This run uses the IHP SG13G2 PDK with a modified .lib file. The gates' delay, capacitance and power values were changed, so the results differ from those of the original IHP SG13G2. The other PDK files (.lef, .gds, wire RC) are unchanged.

**src/rtl/clk_edge_monitor.sv**
```systemverilog
// Brings a slow divided clock into the clk domain, emits rise/fall strobes,
// measures half periods and tracks lock / loss of the slow clock.
module clk_edge_monitor #(
  parameter int SYNC_STAGES = 2,
  parameter int CNT_W       = 8,
  parameter int EXP_HALF    = 4,
  parameter int TOL         = 0,
  parameter int LOCK_CNT    = 4,
  parameter int TIMEOUT     = 64
) (
  input  logic             clk,
  input  logic             rst,
  input  logic             clk_in,
  output logic             rise_stb,
  output logic             fall_stb,
  output logic [CNT_W-1:0] half_period,
  output logic             meas_stb,
  output logic             err_stb,
  output logic             locked,
  output logic             lost
);

  localparam int GOOD_W = $clog2(LOCK_CNT + 1);
  localparam int LO_I   = (EXP_HALF > TOL) ? EXP_HALF - TOL : 0;
  localparam int HI_I   = EXP_HALF + TOL;
  localparam logic [CNT_W-1:0]  CNT_MAX   = '1;
  localparam logic [CNT_W-1:0]  TIMEOUT_C = CNT_W'(TIMEOUT);
  localparam logic [GOOD_W-1:0] GOOD_MAX  = GOOD_W'(LOCK_CNT);

  typedef enum logic [1:0] {
    ACQ    = 2'd0,
    LOCKED = 2'd1,
    LOST   = 2'd2
  } state_t;

  state_t state_q, state_d;

  logic [SYNC_STAGES-1:0] s_q, s_d;
  logic                   prev_q, prev_d;
  logic                   rise_q, rise_d;
  logic                   fall_q, fall_d;
  logic [CNT_W-1:0]       gap_q, gap_d;
  logic [CNT_W-1:0]       hp_q, hp_d;
  logic                   meas_q, meas_d;
  logic                   err_q, err_d;
  logic                   first_q, first_d;
  logic [GOOD_W-1:0]      good_q, good_d;

  logic             s_last;
  logic             edge_rise;
  logic             edge_fall;
  logic             any_edge;
  logic [CNT_W-1:0] gap_inc;
  logic             in_tol;
  logic             do_meas;
  logic             timeout;

  // gap counts cycles since the last registered strobe, so gap+1 is the
  // strobe-to-strobe distance seen when the next edge is detected.
  always_comb begin
    s_last    = s_q[SYNC_STAGES-1];
    edge_rise = s_last & ~prev_q;
    edge_fall = ~s_last & prev_q;
    any_edge  = edge_rise | edge_fall;
    gap_inc   = (gap_q == CNT_MAX) ? CNT_MAX : gap_q + 1'b1;
    in_tol    = (int'(gap_inc) >= LO_I) && (int'(gap_inc) <= HI_I);
    do_meas   = any_edge & ~first_q;
    timeout   = ~any_edge && (gap_inc == TIMEOUT_C) && (state_q != LOST);
  end

  always_comb begin
    s_d    = {s_q[SYNC_STAGES-2:0], clk_in};
    prev_d = s_last;
    rise_d = edge_rise;
    fall_d = edge_fall;
    gap_d  = any_edge ? '0 : gap_inc;
    hp_d   = do_meas ? gap_inc : hp_q;
    meas_d = do_meas;
    err_d  = do_meas & ~in_tol;

    first_d = first_q;
    if (any_edge) begin
      first_d = 1'b0;
    end else if (timeout) begin
      first_d = 1'b1;
    end

    good_d = good_q;
    if (timeout) begin
      good_d = '0;
    end else if (do_meas) begin
      if (!in_tol) begin
        good_d = '0;
      end else if (good_q != GOOD_MAX) begin
        good_d = good_q + 1'b1;
      end
    end
  end

  always_ff @(posedge clk) begin
    if (rst) begin
      s_q     <= '0;
      prev_q  <= 1'b0;
      rise_q  <= 1'b0;
      fall_q  <= 1'b0;
      gap_q   <= '0;
      hp_q    <= '0;
      meas_q  <= 1'b0;
      err_q   <= 1'b0;
      first_q <= 1'b1;
      good_q  <= '0;
    end else begin
      s_q     <= s_d;
      prev_q  <= prev_d;
      rise_q  <= rise_d;
      fall_q  <= fall_d;
      gap_q   <= gap_d;
      hp_q    <= hp_d;
      meas_q  <= meas_d;
      err_q   <= err_d;
      first_q <= first_d;
      good_q  <= good_d;
    end
  end

  always_ff @(posedge clk) begin
    if (rst) begin
      state_q <= ACQ;
    end else begin
      state_q <= state_d;
    end
  end

  // An edge always beats the timeout; timeout is already masked by any_edge.
  always_comb begin
    state_d = state_q;
    case (state_q)
      ACQ: begin
        if (timeout) begin
          state_d = LOST;
        end else if (do_meas && in_tol && (good_d == GOOD_MAX)) begin
          state_d = LOCKED;
        end
      end
      LOCKED: begin
        if (timeout) begin
          state_d = LOST;
        end else if (do_meas && !in_tol) begin
          state_d = ACQ;
        end
      end
      LOST: begin
        if (any_edge) begin
          state_d = ACQ;
        end
      end
      default: state_d = ACQ;
    endcase
  end

  always_comb begin
    rise_stb    = rise_q;
    fall_stb    = fall_q;
    half_period = hp_q;
    meas_stb    = meas_q;
    err_stb     = err_q;
    locked      = (state_q == LOCKED);
    lost        = (state_q == LOST);
  end

endmodule

```
**config.mk**
```make
export PLATFORM = ihp-sg13g2
export DESIGN_NAME = clk_edge_monitor
export DESIGN_NICKNAME = d
export VERILOG_FILES = /design/src/rtl/clk_edge_monitor.sv
export SDC_FILE = /design/constraint.sdc
export NUM_CORES = 1
export LEC_CHECK = 0
export ABC_CLOCK_PERIOD_IN_PS = 2000
export BUFFER_PORTS_ARGS = -buffer_cell sg13g2_buf_2
export CAP_MARGIN = 20
export CORE_UTILIZATION = 45
export CTS_BUF_LIST = sg13g2_buf_8 sg13g2_buf_16
export DETAILED_ROUTE_END_ITERATION = 8
export GPL_ROUTABILITY_DRIVEN = 0
export LIB_FILES = /design/modified/sg13g2_stdcell_typ_1p20V_25C.lib
export PLACE_DENSITY = 0.78
export SYNTH_ARGS = -nofsm -noshare
export SYNTH_HDL_FRONTEND = slang
export SYNTH_SLANG_ARGS = --single-unit
```
**constraint.sdc**
```tcl
create_clock -name clk -period 2 [get_ports clk]
set_clock_uncertainty 0.05 [all_clocks]
set_input_delay 0.4 -clock clk [delete_from_list [all_inputs] [get_ports clk]]
set_output_delay 0.4 -clock clk [all_outputs]
set_load 0.01 [all_outputs]
```
**ihp-sg13g2_excerpts/config.mk**
```make
# Some lines of ihp-sg13g2/config.mk
# The design's config.mk overrides what is set with ?=.
export DONT_USE_CELLS += \
sg13g2_lgcp_1 \
sg13g2_sighold \
sg13g2_slgcp_1 \
sg13g2_dfrbp_2
export CORE_MARGIN ?= 17.5
export PLACE_DENSITY ?= 0.65
export MIN_ROUTING_LAYER    ?= Metal2
export MAX_ROUTING_LAYER    ?= Metal5
```
**ihp-sg13g2_excerpts/tech.lef**
```lef
# Some lines of ihp-sg13g2/lef/sg13g2_tech.lef
LAYER Metal1
  TYPE ROUTING ;
  DIRECTION HORIZONTAL ;
  PITCH 0.42 ;
  WIDTH 0.16 ;
END Metal1
LAYER Metal2
  TYPE ROUTING ;
  DIRECTION VERTICAL ;
  PITCH 0.48 ;
  WIDTH 0.20 ;
END Metal2
LAYER Metal3
  TYPE ROUTING ;
  DIRECTION HORIZONTAL ;
  PITCH 0.42 ;
  WIDTH 0.20 ;
END Metal3
LAYER Metal4
  TYPE ROUTING ;
  DIRECTION VERTICAL ;
  PITCH 0.48 ;
  WIDTH 0.20 ;
END Metal4
LAYER Metal5
  TYPE ROUTING ;
  DIRECTION HORIZONTAL ;
  PITCH 0.42 ;
  WIDTH 0.20 ;
END Metal5
# Some lines of ihp-sg13g2/lef/sg13g2_stdcell.lef
SITE CoreSite
  CLASS CORE ;
  SIZE 0.48 BY 3.78 ;
END CoreSite
```
**ihp-sg13g2_excerpts/setRC.tcl**
```tcl
# Some lines of ihp-sg13g2/setRC.tcl
# kohm/um and pF/um, for estimates until the routed wires are extracted.
set_layer_rc -layer Metal2 -resistance 2.53519E-03 -capacitance 1.69121E-04
set_layer_rc -layer Metal3 -resistance 1.54329E-03 -capacitance 1.82832E-04
set_layer_rc -layer Metal4 -resistance 6.31424E-04 -capacitance 1.66454E-04
set_layer_rc -layer Metal5 -resistance 6.84051E-04 -capacitance 8.57431E-05
set_wire_rc -signal -resistance 2.07259E-03 -capacitance 1.73072E-04
set_wire_rc -clock -resistance 2.48603E-03 -capacitance 1.44812E-04
```
**ihp-sg13g2_excerpts/modified/cells.lib**
```liberty
/* modified .lib (not the original values) */
/* Excerpt of the modified library that the flow read. It holds, for a selection of cell families,
   the type with the most total area after synthesis (run 1). It also covers part of the worst setup
   path after synthesis (run 1). Some of that path's arcs have their delay table, with only the
   index points near the path's slews and loads. Where several tables fit an arc's edges, the
   slowest sets its delay; tables that set no delay on this path are left out. Further tables are
   examples, with their first few index points only. Everything else is left out. */
/* /design/modified/sg13g2_stdcell_typ_1p20V_25C.lib (modified) */
library (sg13g2_stdcell_typ_1p20V_25C) {
  delay_model : table_lookup;
  capacitive_load_unit (1,pf);
  leakage_power_unit : "1pW";
  time_unit : "1ns";
  voltage_unit : "1V";
  nom_voltage : 1.2;
  power_lut_template (POWER_7x7ds1) {
    variable_1 : input_transition_time;
    variable_2 : total_output_net_capacitance;
  }
  lu_table_template (TIMING_DELAY_7x7ds1) {
    variable_1 : input_net_transition;
    variable_2 : total_output_net_capacitance;
  }
  power_lut_template (passive_POWER_7x1ds1) {
    variable_1 : input_transition_time;
  }
  cell (sg13g2_a21oi_1) {
    area : 9.072;
    cell_leakage_power : 80.1339;
    pin (Y) {
      direction : "output";
      function : "!((A1*A2)+B1)";
      timing () {
        related_pin : "A2";
        timing_sense : negative_unate;
        timing_type : combinational;
        cell_rise (TIMING_DELAY_7x7ds1) {
          index_1 ("0.0186, 0.0966, 0.174, 0.3294");
          index_2 ("0.001, 0.0234");
          values ( \
            "0.106594, 0.361715", \
            "0.161262, 0.426096", \
            "0.194264, 0.480103", \
            "0.237378, 0.575321" \
          );
        }
      }
      internal_power () {
        related_pin : "B1";
        rise_power (POWER_7x7ds1) {
          index_1 ("0.0186, 0.0966");
          index_2 ("0.001, 0.0234, 0.039");
          values ( \
            "0.00266778, 0.00320006, 0.00315096", \
            "0.00259707, 0.00290401, 0.00296115" \
          );
        }
      }
    }
    pin (A1) {
      direction : "input";
      capacitance : 0.00325503;
    }
    pin (A2) {
      direction : "input";
      capacitance : 0.00329345;
    }
    pin (B1) {
      direction : "input";
      capacitance : 0.00310855;
    }
  }
  cell (sg13g2_and2_1) {
    area : 9.072;
    cell_leakage_power : 167.884;
    pin (X) {
      direction : "output";
      function : "(A*B)";
      timing () {
        related_pin : "A";
        timing_sense : positive_unate;
        timing_type : combinational;
        cell_rise (TIMING_DELAY_7x7ds1) {
          index_1 ("0.0186, 0.0966, 0.174");
          index_2 ("0.001, 0.0234, 0.039");
          values ( \
            "0.0729272, 0.14859, 0.196664", \
            "0.108336, 0.18507, 0.233059", \
            "0.131572, 0.209215, 0.257453" \
          );
        }
      }
    }
    pin (A) {
      direction : "input";
      capacitance : 0.00322905;
    }
    pin (B) {
      direction : "input";
      capacitance : 0.00322087;
    }
  }
  cell (sg13g2_buf_1) {
    area : 7.2576;
    cell_leakage_power : 138.999;
    pin (X) {
      direction : "output";
      function : "A";
    }
    pin (A) {
      direction : "input";
      capacitance : 0.00319138;
    }
  }
  cell (sg13g2_buf_2) {
    area : 9.072;
    pin (X) {
      direction : "output";
      function : "A";
      timing () {
        related_pin : "A";
        timing_sense : positive_unate;
        timing_type : combinational;
        cell_fall (TIMING_DELAY_7x7ds1) {
          index_1 ("0.0186, 0.0966, 0.174");
          index_2 ("0.001, 0.0468, 0.078");
          values ( \
            "0.0702049, 0.140953, 0.181362", \
            "0.111928, 0.184171, 0.224678", \
            "0.139359, 0.213793, 0.254475" \
          );
        }
      }
    }
    pin (A) {
      direction : "input";
      capacitance : 0.00369316;
    }
  }
  cell (sg13g2_dfrbpq_1) {
    area : 48.9888;
    cell_leakage_power : 602.409;
    pin (Q) {
      direction : "output";
      function : "IQ";
      timing () {
        related_pin : "CLK";
        timing_sense : non_unate;
        timing_type : rising_edge;
        cell_rise (TIMING_DELAY_7x7ds1) {
          index_1 ("0.0186, 0.0966");
          index_2 ("0.001, 0.0234");
          values ( \
            "0.29074, 0.412094", \
            "0.360622, 0.483046" \
          );
        }
      }
    }
    pin (CLK) {
      direction : "input";
      capacitance : 0.00396064;
      internal_power () {
        rise_power (passive_POWER_7x1ds1) {
          index_1 ("0.0186, 0.0966");
          values ( \
            "0.012041, 0.0116199" \
          );
        }
      }
    }
    pin (D) {
      direction : "input";
      capacitance : 0.00203006;
    }
    pin (RESET_B) {
      direction : "input";
      capacitance : 0.00727392;
    }
    ff (IQ,IQN) {
      clear : "RESET_B'";
      clocked_on : "CLK";
      next_state : "D";
    }
  }
  cell (sg13g2_inv_1) {
    area : 5.4432;
    cell_leakage_power : 47.8824;
    pin (Y) {
      direction : "output";
      function : "!(A)";
      timing () {
        related_pin : "A";
        timing_sense : negative_unate;
        timing_type : combinational;
        cell_rise (TIMING_DELAY_7x7ds1) {
          index_1 ("0.0186, 0.0966");
          index_2 ("0.001, 0.0234");
          values ( \
            "0.0398955, 0.1647", \
            "0.0772768, 0.247115" \
          );
        }
      }
    }
    pin (A) {
      direction : "input";
      capacitance : 0.00295347;
    }
  }
  cell (sg13g2_mux2_1) {
    area : 18.144;
    cell_leakage_power : 197.071;
    pin (X) {
      direction : "output";
      function : "(!S*A0)+(S*A1)";
      timing () {
        related_pin : "A0";
        timing_sense : positive_unate;
        timing_type : combinational;
        cell_rise (TIMING_DELAY_7x7ds1) {
          index_1 ("0.0186, 0.0966, 0.174");
          index_2 ("0.001, 0.0234");
          values ( \
            "0.136862, 0.2592", \
            "0.198384, 0.321299", \
            "0.240249, 0.364711" \
          );
        }
      }
    }
    pin (A0) {
      direction : "input";
      capacitance : 0.00319763;
    }
    pin (A1) {
      direction : "input";
      capacitance : 0.0033173;
    }
    pin (S) {
      direction : "input";
      capacitance : 0.00580786;
    }
  }
  cell (sg13g2_nand2_1) {
    area : 7.2576;
    cell_leakage_power : 65.8089;
    pin (Y) {
      direction : "output";
      function : "!(A*B)";
    }
    pin (A) {
      direction : "input";
      capacitance : 0.00389601;
    }
    pin (B) {
      direction : "input";
      capacitance : 0.00402046;
    }
  }
  cell (sg13g2_nand2b_1) {
    area : 9.072;
    pin (Y) {
      direction : "output";
      function : "!(!A_N*B)";
      timing () {
        related_pin : "B";
        timing_sense : negative_unate;
        timing_type : combinational;
        cell_fall (TIMING_DELAY_7x7ds1) {
          index_1 ("0.174, 0.3294");
          index_2 ("0.001, 0.0234");
          values ( \
            "0.0950366, 0.250527", \
            "0.118449, 0.31471" \
          );
        }
      }
    }
    pin (A_N) {
      direction : "input";
      capacitance : 0.00302694;
    }
    pin (B) {
      direction : "input";
      capacitance : 0.00408425;
    }
  }
  cell (sg13g2_nor2_1) {
    area : 7.2576;
    cell_leakage_power : 67.168;
    pin (Y) {
      direction : "output";
      function : "!(A+B)";
      internal_power () {
        related_pin : "B";
        rise_power (POWER_7x7ds1) {
          index_1 ("0.0186, 0.0966, 0.174");
          index_2 ("0.001, 0.0234");
          values ( \
            "0.00356407, 0.00423069", \
            "0.00343097, 0.00382655", \
            "0.00367683, 0.00379126" \
          );
        }
      }
    }
    pin (A) {
      direction : "input";
      capacitance : 0.00301027;
    }
    pin (B) {
      direction : "input";
      capacitance : 0.00288987;
    }
  }
  cell (sg13g2_nor3_1) {
    area : 9.072;
    pin (Y) {
      direction : "output";
      function : "!(A+B+C)";
      timing () {
        related_pin : "C";
        timing_sense : negative_unate;
        timing_type : combinational;
        cell_rise (TIMING_DELAY_7x7ds1) {
          index_1 ("0.0186, 0.0966");
          index_2 ("0.001, 0.0234");
          values ( \
            "0.0928993, 0.432476", \
            "0.135078, 0.482191" \
          );
        }
      }
    }
    pin (A) {
      direction : "input";
      capacitance : 0.00298087;
    }
    pin (B) {
      direction : "input";
      capacitance : 0.00299204;
    }
    pin (C) {
      direction : "input";
      capacitance : 0.00286977;
    }
  }
  cell (sg13g2_o21ai_1) {
    area : 9.072;
    cell_leakage_power : 87.3816;
    pin (Y) {
      direction : "output";
      function : "!((A1+A2)*B1)";
      timing () {
        related_pin : "A1";
        timing_sense : negative_unate;
        timing_type : combinational;
        cell_fall (TIMING_DELAY_7x7ds1) {
          index_1 ("0.0966, 0.174");
          index_2 ("0.001, 0.0234, 0.039");
          values ( \
            "0.125925, 0.303675, 0.415784", \
            "0.154604, 0.354833, 0.471371" \
          );
        }
      }
    }
    pin (A1) {
      direction : "input";
      capacitance : 0.00428187;
    }
    pin (A2) {
      direction : "input";
      capacitance : 0.00424256;
    }
    pin (B1) {
      direction : "input";
      capacitance : 0.00407623;
    }
  }
  cell (sg13g2_or2_1) {
    area : 9.072;
    cell_leakage_power : 79.2775;
    pin (X) {
      direction : "output";
      function : "(A+B)";
      timing () {
        related_pin : "A";
        timing_sense : positive_unate;
        timing_type : combinational;
        cell_rise (TIMING_DELAY_7x7ds1) {
          index_1 ("0.0186, 0.0966");
          index_2 ("0.001, 0.0234");
          values ( \
            "0.11217, 0.243459", \
            "0.186125, 0.318456" \
          );
        }
      }
    }
    pin (A) {
      direction : "input";
      capacitance : 0.00301187;
    }
    pin (B) {
      direction : "input";
      capacitance : 0.00280249;
    }
  }
  cell (sg13g2_tiehi) {
    area : 7.2576;
    cell_leakage_power : 48.1949;
    pin (L_HI) {
      direction : "output";
      function : "1";
    }
  }
  cell (sg13g2_xnor2_1) {
    area : 14.5152;
    cell_leakage_power : 173.343;
    pin (Y) {
      direction : "output";
      function : "!(A^B)";
    }
    pin (A) {
      direction : "input";
      capacitance : 0.0081516;
    }
    pin (B) {
      direction : "input";
      capacitance : 0.00737805;
    }
  }
  cell (sg13g2_xor2_1) {
    area : 14.5152;
    pin (X) {
      direction : "output";
      function : "(A^B)";
      timing () {
        related_pin : "A";
        timing_sense : positive_unate;
        timing_type : combinational;
        when : "!B";
        cell_rise (TIMING_DELAY_7x7ds1) {
          index_1 ("0.0966, 0.174, 0.3294");
          index_2 ("0.001, 0.0234");
          values ( \
            "0.191316, 0.425619", \
            "0.235157, 0.468348", \
            "0.299788, 0.531698" \
          );
        }
      }
    }
    pin (A) {
      direction : "input";
      capacitance : 0.00833064;
    }
    pin (B) {
      direction : "input";
      capacitance : 0.00744663;
    }
  }
}
```
# results with the modified .lib
== Cells and area after synthesis (run 1), for the excerpt's cell types ==
Cells by type
  dfrbpq_1: number 29, area 1420.7 um^2
  nor2_1: number 18, area 130.6 um^2
  a21oi_1: number 13, area 117.9 um^2
  nand2_1: number 13, area 94.3 um^2
  and2_1: number 7, area 63.5 um^2
  mux2_1: number 3, area 54.4 um^2
  nor3_1: number 5, area 45.4 um^2
  o21ai_1: number 5, area 45.4 um^2
  nand2b_1: number 4, area 36.3 um^2
  xnor2_1: number 2, area 29.0 um^2
  xor2_1: number 2, area 29.0 um^2
  inv_1: number 5, area 27.2 um^2
  or2_1: number 2, area 18.1 um^2
  buf_1: number 2, area 14.5 um^2
  buf_2: number 1, area 9.1 um^2
  tiehi: number 1, area 7.3 um^2
  types not in the excerpt (9): number 22, area 244.8 um^2
  total: number 134, area 2387.6 um^2

== Cell delays on the worst setup path before layout (run 1) ==
Ideal clock, no wire load.
Start of the path
  path kind: register to register
  launch clock arrival: 0.0000 ns
Arc by arc
  dfrbpq_1: pins CLK->Q, edge in and out rise->rise, input transition 0.0000 ns, load 0.0218 pF, arc delay 0.3868 ns, output arrival 0.3868 ns
  xor2_1: pins A->X, edge in and out rise->rise, input transition 0.1807 ns, load 0.0116 pF, arc delay 0.3483 ns, output arrival 0.7351 ns
  nand2b_1: pins B->Y, edge in and out rise->fall, input transition 0.2361 ns, load 0.0064 pF, arc delay 0.1458 ns, output arrival 0.8809 ns
  buf_2: pins A->X, edge in and out fall->fall, input transition 0.0954 ns, load 0.0319 pF, arc delay 0.1601 ns, output arrival 1.0410 ns
  nor3_1: pins C->Y, edge in and out fall->rise, input transition 0.0711 ns, load 0.0044 pF, arc delay 0.1736 ns, output arrival 1.2146 ns
  o21ai_1: pins A1->Y, edge in and out rise->fall, input transition 0.1722 ns, load 0.0032 pF, arc delay 0.1739 ns, output arrival 1.3885 ns
  a21oi_1: pins A2->Y, edge in and out fall->rise, input transition 0.1397 ns, load 0.0020 pF, arc delay 0.1922 ns, output arrival 1.5807 ns
End of the path
  arrival time: 1.5807 ns
  data required time: 1.6812 ns
  path slack: 0.1005 ns

# results with the modified .lib
==> summary by stage, run 1 <==
Detailed routing
After the first detailed-routing iteration, the DRC count stood at 117. Dividing the detail-routed wire length by the instance count gives 20.2 um. The ratio of routed vias to standard cells is 5.39. The wire length on Metal3 is 1610 um. The detail route stage leaves a number of antenna-violating nets equal to 0. The total iterations of the first detailed-routing run is 4. The wire length on Metal2 is 2420 um. Detailed routing placed a total of 289 um of wire on Metal4. The remaining design rule violation count is 0.

The routed layout has 1153 vias. The final layout contains routed wiring with a total length of 4320 um.

Setup path
The startpoint kind of the worst setup timing path is a flop. At the worst endpoint, the arrival time is 1960 ps. The start-to-end type of the worst setup path is flop to flop. The standard cell with the maximum stage delay on the critical path is dfrbpq_2. For this run, the slowest stage of the critical path takes 380 ps. Walking the worst path, the cells encountered are xor2_1 > buf_1 > buf_1 > buf_1 > buf_1 > buf_1 > buf_1 > buf_1 > buf_1 > buf_2 > nor2_2 > and2_1. Along the worst path, the maximum fanout reaches 3.

The cell occurring most often along the worst timing path is buf_1. Together, buffers and inverters on the worst path number 9. The category of the worst setup path capture point is a flop. The required time at the worst-slack endpoint is 1960 ps. The cell family contributing the most delay on the critical path is buffers and inverters.

Pwr
For this design the ratio of total power to cell area is 533 nW/um2. The analysis attributes to cell leakage a power of 0.115 uW. The internal power of the cells totals 1440 uW. The largest voltage drop on the vdd net is 0.00281 V. Summed over all nets, the switching power comes to 257 uW. Net switching is 15.1% of the power. The share of total power in sequential cells is 51.3%.

Total power for the finished layout comes to 1700 uW. In this run, the combinational gates consume 3.7% of the power. The part of the power in the clock network is 45.0%.

Timing
The final number of max-transition violations was 0. The slack of the critical path is -1.50 ps. At the pin with the least slew margin, the transition time is 319 ps.

The achievable frequency is 500 MHz. The number of failing hold endpoints at the final stage is 0. The portion of the clock cycle consumed by the worst path in the final layout is 100%.

The relative slew slack is 87.3%. Setup repair after global routing could not meet its margin everywhere. The number of max-fanout violations in the final report was 0. The setup violation total in the final timing report is 1. The routed design could run at a clock period as short as 2000 ps.

The final sum of negative setup slack is -1.50 ps.

Floorplanning
From bottom edge to top edge, the die measures 108 um. Row generation in the floorplan step produced 18 rows. The die area is 11600 um2. The die width is 108 um. Tap insertion was completed with 0 tapcells. The core region is 4930 um2. The I/O pin count is 17.

The effective utilization at floorplan is 48.4%.

Clock network
The later-pin clock latency in the skew report is 220 ps. The clock tree from TritonCTS is done. The clock net sink count is 29.

CTS built an H-tree with a depth of 3. The number of hold buffers added after CTS is 0. After clock tree synthesis, the clock-pin slew on the worst setup and hold paths is 30 ps. The tree is rooted in a buf_8.

The clock buffer count from CTS is 9. The buffer levels on the longest clock path is 2.

Global routing
The number of global-route vias before repair came to 1088. The maximum number of pins on one net before global-route repair is 9. In the global route stage, overall resource usage came out at 5.48%. The number of antenna violations at the first check in global routing came to 0.

The global-route wire length before repair is 6520 um. Global routing finished with a remaining overflow of 0.

Synthesis
The fraction of the yosys area taken by sequential cells is 59.5%. In the post-synthesis netlist, the cell with the most instances is dfrbpq_1. The count of synthesis-stage warnings from yosys is 1. The post-synthesis average cell area is 17.8 um2. The total standard cell area after synthesis is 2390 um2. The post-synthesis register bit count is 29.

The fraction of post-synthesis cell area in the top cell type by area is 59.5%. The number of distinct library cells after synthesis is 25. By count the netlist is led by 29 x dfrbpq_1, 18 x nor2_1, 13 x a21oi_1, 13 x nand2_1. The post-synthesis cell type with the largest combined area is dfrbpq_1. The main flop type after synthesis is dfrbpq_1. Sorting the synthesized cells by area gives the leading types as dfrbpq_1 60%, nor2_1 5.5%, a21oi_1 4.9%. The post-synthesis instance total is 134.

Layout
The post-route netlist has 18.2% of its cells at a drive strength greater than 1. The repair_antennas step left the layout with diodes totalling 0. Once layout is complete, the utilization of the core stands at 64.8%. The net count of the finished layout is 216. The synthesis-to-finish area growth is 33.7%. The non-filler instance count after layout is 214.

Flow run
Across the run, the number of max-cap violations was 0.

Outcome
The checks that failed: setup timing. The run finished, with violations left.

Placement
The total half-perimeter wirelength after legalization and detailed placement is 3010 um. Port buffering added 16 buffers. The count of placed standard cells including taps is 189.

Worst hold path
In this run the worst hold path is classified as primary input to flop.
what timing repair did:
action	in CTS	in global routing
resized for setup	4	7
endpoints found under the setup margin	2	12
setup buffers	0	13
pin swaps	1	7
power by group through the flow:
stage                     clock network, uW  logic, uW  registers [uW]
after detailed placement                  0       49.8             881
after floorplan                           0       30.8             882
after global routing                    802       70.2             873
final                                   766       63.2             873
after CTS                               774       50.4             872
after global placement                    0       49.0             880
cells in the final DEF (no fill, tap or decap):
cell,n
nand4_1,1
xor2_1,2
buf_2,19
a21o_1,2
buf_1,22
nor3_1,3
nor4_2,2
nor2b_1,7
inv_1,8
xnor2_1,2
tiehi,29
nand2_1,13
nor2_2,2
nor3_2,2
buf_4,2
or2_1,2
buf_8,9
a21oi_1,13
nand3_1,2
nand2b_1,4
nor2_1,16
and3_2,1
dfrbpq_1,27
o21ai_1,5
and2_1,7
and3_1,3
a22oi_1,4
dfrbpq_2,2
mux2_1,3
cells by family (layout without fill, tap and decap cells):
| family | count (synthesis) | after routing | share of synthesized area [%] |
|---|---|---|---|
| multiplexers | 3 | 3 | 2.28 |
| XOR/XNOR | 4 | 4 | 2.43 |
| buffers and inverters | 8 | 60 | 2.13 |
| other | 1 | 29 | 0.304 |
| AO/OA/AOI/OAI | 24 | 24 | 9.72 |
| AND/OR/NAND/NOR | 65 | 65 | 23.6 |
| flip-flops | 29 | 29 | 59.5 |
registers in the layout, summed over array words and instances (netlist names):
register and cells:
state_q 2, prev_q 1, s_q 2, half_period 8, gap_q 8, good_q 3
first_q 1, fall_stb 1, rise_stb 1, meas_stb 1, err_stb 1
metrics by stage:
step	setup WS, ps	hold slack [ps]	cell area (um2)
6_report	-1.50	351	3190
3_3_place_gp	60.9	430	2810
2_1_floorplan	100	422	2590
3_5_place_dp	-40.0	441	2810
4_1_cts	47.6	344	3060
5_1_grt	-132	367	3190
layer usage:
metal   global-route usage [%]  share of wire, %
Metal3                    7.33                37
Metal4                   0.339               6.7
Metal2                    15.3                56
Metal5                       0                 0
path summary, 6_finish.rpt:
check,slack (ps),from,depth (start not counted),to
worst max-delay path,-1,prev_q,12,gap_q[2]
worst min-delay path,350,rst,2,s_q[1]
worst max register to register,-1,prev_q,12,gap_q[2]
worst min register to register,450,s_q[0],1,s_q[1]
cell type report:
type	count	area [um2]
fill	246	1740
sequential	29	1420
multi-input combinational	96	942
timing repair buffer	43	361
clock buffer	9	212
tie	29	210
inverter	5	27.2
clock inverter	3	16.3
No activity file was read; power rests on OpenSTA's default activity.
==> run 2: changes to the inputs <==
Settings changed: PLACE_DENSITY 0.78 to 0.69.
# results with the modified .lib
==> summary by stage, run 2 (synthesis gave the netlist of run 1 again) <==
Detailed routing
The total iterations of the first detailed-routing run is 4. After detailed routing, the number of remaining DRC violations is 0. The detailed router's first-iteration violation count is 101. After detailed routing, the average wire length per cell comes to 19.5 um. The aggregate routed wire length is 4100 um.

The number of antenna-violating nets in the routed design is 0. The ratio of routed vias to standard cells is 5.22. The final route contains 1097 vias.

Timing
In the finished design, the share of the clock period the worst path needs comes to 95.4%. The slack of the critical path is 92.1 ps. The achievable frequency is 524 MHz. Hold timing on the final database bottoms out at a slack of 373 ps. At the pin with the least slew margin, the transition time is 337 ps. Setup repair after global routing could not meet its margin everywhere. The number of failing hold endpoints at the final stage is 0. The number of max-fanout violations in the final report came to 0. The worst pin sits at a relative slew slack of 86.6%.

The worst path needs 1910 ps of the cycle, external delays included. The final number of max-transition violations was 0. Setup violations remaining at the end of the flow were counted as 0. In the final timing run, aggregate negative setup slack is 0 ps.

Placement
Prior to clock tree synthesis, the placed netlist has a worst setup slack of 27.3 ps. The number of placed instances, taps included, is 188. The total half-perimeter wirelength after legalization and detailed placement is 2930 um. Input and output buffers added on the ports amount to 16.

Setup path
The category of the worst setup path capture point is a flop. The required time at the worst-slack endpoint is 1880 ps. The worst setup path is of the flop to flop kind. At the worst endpoint, the arrival time is 1790 ps. The critical path runs through a total of 5 cells. For this run, the slowest stage of the critical path takes 450 ps.

The kind of cell with the highest combined delay on the critical path is simple AND/OR/NAND/NOR gates. The worst register-to-register path has a depth of 5. The number of buffers and inverters on the critical path is 0. STA classifies the critical path startpoint as a flop.

The standard cell with the maximum stage delay on the critical path is dfrbpq_1. The signal on the critical path passes through nand2_1 > or2_1 > a21o_1 > mux2_1 > nor4_2. The largest driver fanout on the critical path is 5.

Clock network
The longest clock path from root to sink contains 2 buffers. CTS placed an instance of buf_8 at the clock tree root. The clock transition at the register clock pins on the worst setup and hold paths after CTS is 30 ps. For the worst-skew pair, the clock arrives at the later sink with an insertion delay of 220 ps. The number of hold buffers added after CTS is 0. The clock net sink count is 29.

The deepest level of the CTS H-tree is 3. TritonCTS built the clock tree. The clock buffer count from CTS is 9.

Layout
The net total in the final layout is 212. The share of layout cells above drive strength 1 is 21.9%. The repair_antennas step left the layout with diodes totalling 0. In the layout the commonest cells are 29 x tiehi, 25 x dfrbpq_1, 21 x buf_2, 17 x buf_1, 16 x nor2_1. The non-filler instance count after layout is 210.

The multi-input combinational cells in the finished layout cover a total of 956 um2. Measured on the finished design, the core utilization comes to 64.5%. The filler cells instantiated in the layout total 253. From synthesis to final layout, the design area changed by 33.1%. The leading cell type in the layout, fill and taps excluded is tiehi. Summing all flip-flop and latch instances after layout gives 1430 um2.

Pwr
VDD sags by at most 0.00294 V. Power spread over the standard cell area amounts to 534 nW/um2. Summed over all cells, the static leakage comes to 0.116 uW.

Floorplanning
In this run the horizontal extent of the chip is 108 um. The die covers 11600 um2. After floorplanning, the core was divided into 18 placement rows.

The effective utilization at floorplan is 48.4%. Measured along the y axis, the die boundary spans 108 um. The flow inserted 0 tap cells. Pin placement for this block handled 17 I/O pins. The core area is 4930 um2.

Flow run
Max-cap violations in this run came to 0.

Worst hold path
The path category of the worst min-delay check is primary input to flop. The worst hold path passes through 2 cells.

Global routing
The number of antenna violations at the first check in global routing is 0. The number of global-route vias before repair is 1109. Global routing consumed, over all layers together, 5.56% of the routing resources. The total congestion overflow after global routing is 0. Entering global routing, the biggest net connects 9 pins.

The global-route wire length before repair is 6620 um.

Outcome
The run finished with clean final reports.
-- run 2: cell types whose count changed in the layout (fill, tap and decap cells not counted), sizes merged --
| cell | delta |
|---|---|
| buf | -4 |
-- run 2: path summary, 6_finish.rpt --
path / start / end / slack, ps
setup / recovery: good_q[1] / state_q[0] / 90
hold / removal: clk_in / s_q[0] / 370
setup reg to reg: good_q[1] / state_q[0] / 90
hold reg to reg: s_q[0] / s_q[1] / 450
-- run 2: layout make-up --
class / count / share of cell area [%]
clock buffers: 9 / 6.68
clock inverters: 3 / 0.514
inverters: 5 / 0.856
multi-input cells: 96 / 30.1
flip-flops and latches: 29 / 44.9
tie cells: 29 / 6.62
repair buffers: 39 / 10.3
-- run 2: power by group --
part / switching, uW / internal, uW
sequential: 5.61 / 869
combinational: 32.5 / 26.9
clock: 215 / 547
total: 253 / 1440
-- run 2: metal layers --
layer   part of all wire [%]  up-vias  wire length, um  global-route usage [%]
Metal5                     0        -                0                       0
Metal4                   3.4        0              141                       0
Metal3                    40       22             1630                    7.88
Metal2                    57      479             2330                    15.2
Metal1                     -      596                -                       -
-- run 2: timing repair --
item                                    in CTS  in global routing
gates cloned                                 0                  0
endpoints found under the setup margin       1                 13
setup buffers                                2                  9
endpoints found under the hold margin        0                  0
resized for setup                            1                 16
pin swaps                                    2                  9
-- run 2: stage by stage --
step / total power, uW / instance area (um2)
floorplan: 913 / 2590
global placement: 929 / 2810
detailed placement: 930 / 2810
CTS: 1690 / 3060
global route: 1740 / 3180
finish: 1700 / 3180
==> run 3: changes to the inputs <==
Settings changed: CTS_CLUSTER_SIZE set to 8, MAX_ROUTING_LAYER set to Metal4.
# results with the modified .lib
==> summary by stage, run 3 (synthesis gave the netlist of run 1 again) <==
Timing
The final number of max-transition violations is 0. Timing would allow up to 524 MHz. The relative slew slack is 87.2%. Setup violations remaining at the end of the flow were counted as 0. Final hold analysis gives a worst-case slack of 374 ps. The actual slew at the worst max-slew pin is 320 ps. The number of max-fanout violations in the final report is 0. The portion of the clock cycle consumed by the worst path in the final layout is 95.5%. The number of failing hold endpoints at the final stage was 0. Setup repair after global routing could not meet its margin everywhere. The worst path needs 1910 ps of the cycle, external delays included. Setup slack closes at 91.0 ps.

Clock network
The number of hold buffers added after CTS is 0. In this run the number of H-tree levels came out at 3. The clock passes through at most 2 buffers.

In this run, CTS created clock tree buffers numbering 9. After clock tree synthesis, the clock-pin slew on the worst setup and hold paths is 30 ps. For the worst-skew pair, the clock arrives at the later sink with an insertion delay of 220 ps. TritonCTS built the clock tree.

The clock net sink count is 29. The clock tree root driver cell is buf_8.

Global routing
Global routing used 7.71% of the available tracks. Global routing finished with a remaining overflow of 0. The maximum number of pins on one net before global-route repair is 9. The number of antenna violations at the first check in global routing is 0. The number of global-route vias before repair came to 1119. The first global-routing pass estimated 6630 um of wire.

Floorplanning
The floorplan step defined a die boundary enclosing 11600 um2. The inserted tap cell count is 0. For this design the top-level I/O count stands at 17.

The site row count is 18. From bottom edge to top edge, the die measures 108 um. The effective utilization at floorplan is 48.4%. The core area is 4930 um2. The die width is 108 um.

Setup path
The buffers plus inverters on the worst setup path is 0. The slowest stage of the critical path belongs to the cell dfrbpq_1. The longest individual stage delay on the worst path is 450 ps.

The startpoint kind of the worst setup timing path is a flop. The largest driver fanout on the critical path is 5. The arrival time of the worst setup path is 1790 ps.

The category of the worst setup path capture point is a flop. The start-to-end type of the worst setup path is flop to flop. The required time at the worst-slack endpoint is 1880 ps. The signal on the critical path passes through nand2_1 > or2_1 > a21o_1 > mux2_1 > nor4_2. Broken down by cell family, the worst path's largest delay share belongs to simple AND/OR/NAND/NOR gates.

Detailed routing
The total iterations of the first detailed-routing run is 4. The number of antenna-violating nets in the routed design is 0. The ratio of routed vias to standard cells is 5.25. After detailed routing, the total wire length is 4110 um. The remaining design rule violation count is 0. The wire length per cell is 19.7 um. The detailed router's first-iteration violation count is 85. The detailed router placed 1098 vias in this run.

Pwr
The total leakage power is 0.116 uW. After layout, the design draws a total of 1690 uW. For this design the ratio of total power to cell area is 534 nW/um2.

The largest voltage drop on the vdd net is 0.00292 V.

Layout
Cells fill 64.3% of the core in the end. The number of antenna repair diodes is 0. Relative to the synthesized area, the layout overhead comes to 32.8%. Leaving out fill and tap cells, the most frequent cells in the layout are 29 x tiehi, 25 x dfrbpq_1, 21 x buf_2, 16 x nor2_1, 16 x buf_1.

The filler cell count is 253. The library cell used most frequently in the layout, excluding fill and tap cells, is tiehi. The net total in the final layout is 211.

Of the cells placed in the final design, the portion with a size suffix greater than 1 is 22.0%.

Placement
Timing analysis after detailed placement gives a worst setup slack of 27.3 ps. Detailed placement finished with a half-perimeter wire length of 2930 um. In this run the tool buffered the top-level ports with 16 buffer cells.

Outcome
The run finished with clean final reports.

Worst hold path
The tightest min-delay check is of the primary input to flop type.

Flow run
Max-cap violations in this run came to 0.
run 3: final cells by class:
type	count	area [um2]	share of cell area (%)
Tie cell	29	210	6.64
Sequential cell	29	1430	45.0
Inverter	5	27.2	0.858
Multi-Input combinational cell	96	956	30.1
Timing Repair Buffer	38	321	10.1
Clock inverter	3	16.3	0.515
Clock buffer	9	212	6.69
run 3: final timing paths:
| kind | from | end | slack (ps) | depth (start not counted) |
|---|---|---|---|---|
| setup / recovery | good_q[1] | state_q[0] | 90 | 5 |
| hold / removal | clk_in | s_q[0] | 370 | 2 |
| setup reg to reg | good_q[1] | state_q[0] | 90 | 5 |
| hold reg to reg | s_q[0] | s_q[1] | 450 | 1 |
run 3: per-layer routing:
layer   GRT usage (%)  routed length (um)  up-vias
Metal1              -                   -      594
Metal2           15.1                2310      476
Metal3           7.95                1640       28
Metal4              0                 161        0
Metal5              -                   0        -
run 3: repair_timing:
action / CTS / global route
hold endpoints to repair: 0 / 0
setup endpoints to repair: 1 / 13
pin swaps: 2 / 9
resized for setup: 1 / 16
setup buffers: 2 / 8
run 3: worst register-to-register path, stage by stage, from the launching register on:
cell and delay (ps):
dfrbpq_1 450, nand2_1 150, or2_1 310, a21o_1 270, mux2_1 250, nor4_2 150
run 3: power by group:
part	total, uW	switching, uW	internal [uW]
clock	760	213	547
combinational	59.6	32.7	26.9
sequential	875	5.55	869
total	1690	251	1440
run 3: stage by stage:
step | std cells | TNS, ps | cell area, um2
after floorplan | 162 | 0 | 2590
after global placement | 188 | 0 | 2810
after detailed placement | 188 | 0 | 2810
after CTS | 202 | 0 | 3060
after global routing | 209 | -307 | 3170
final | 209 | 0 | 3170
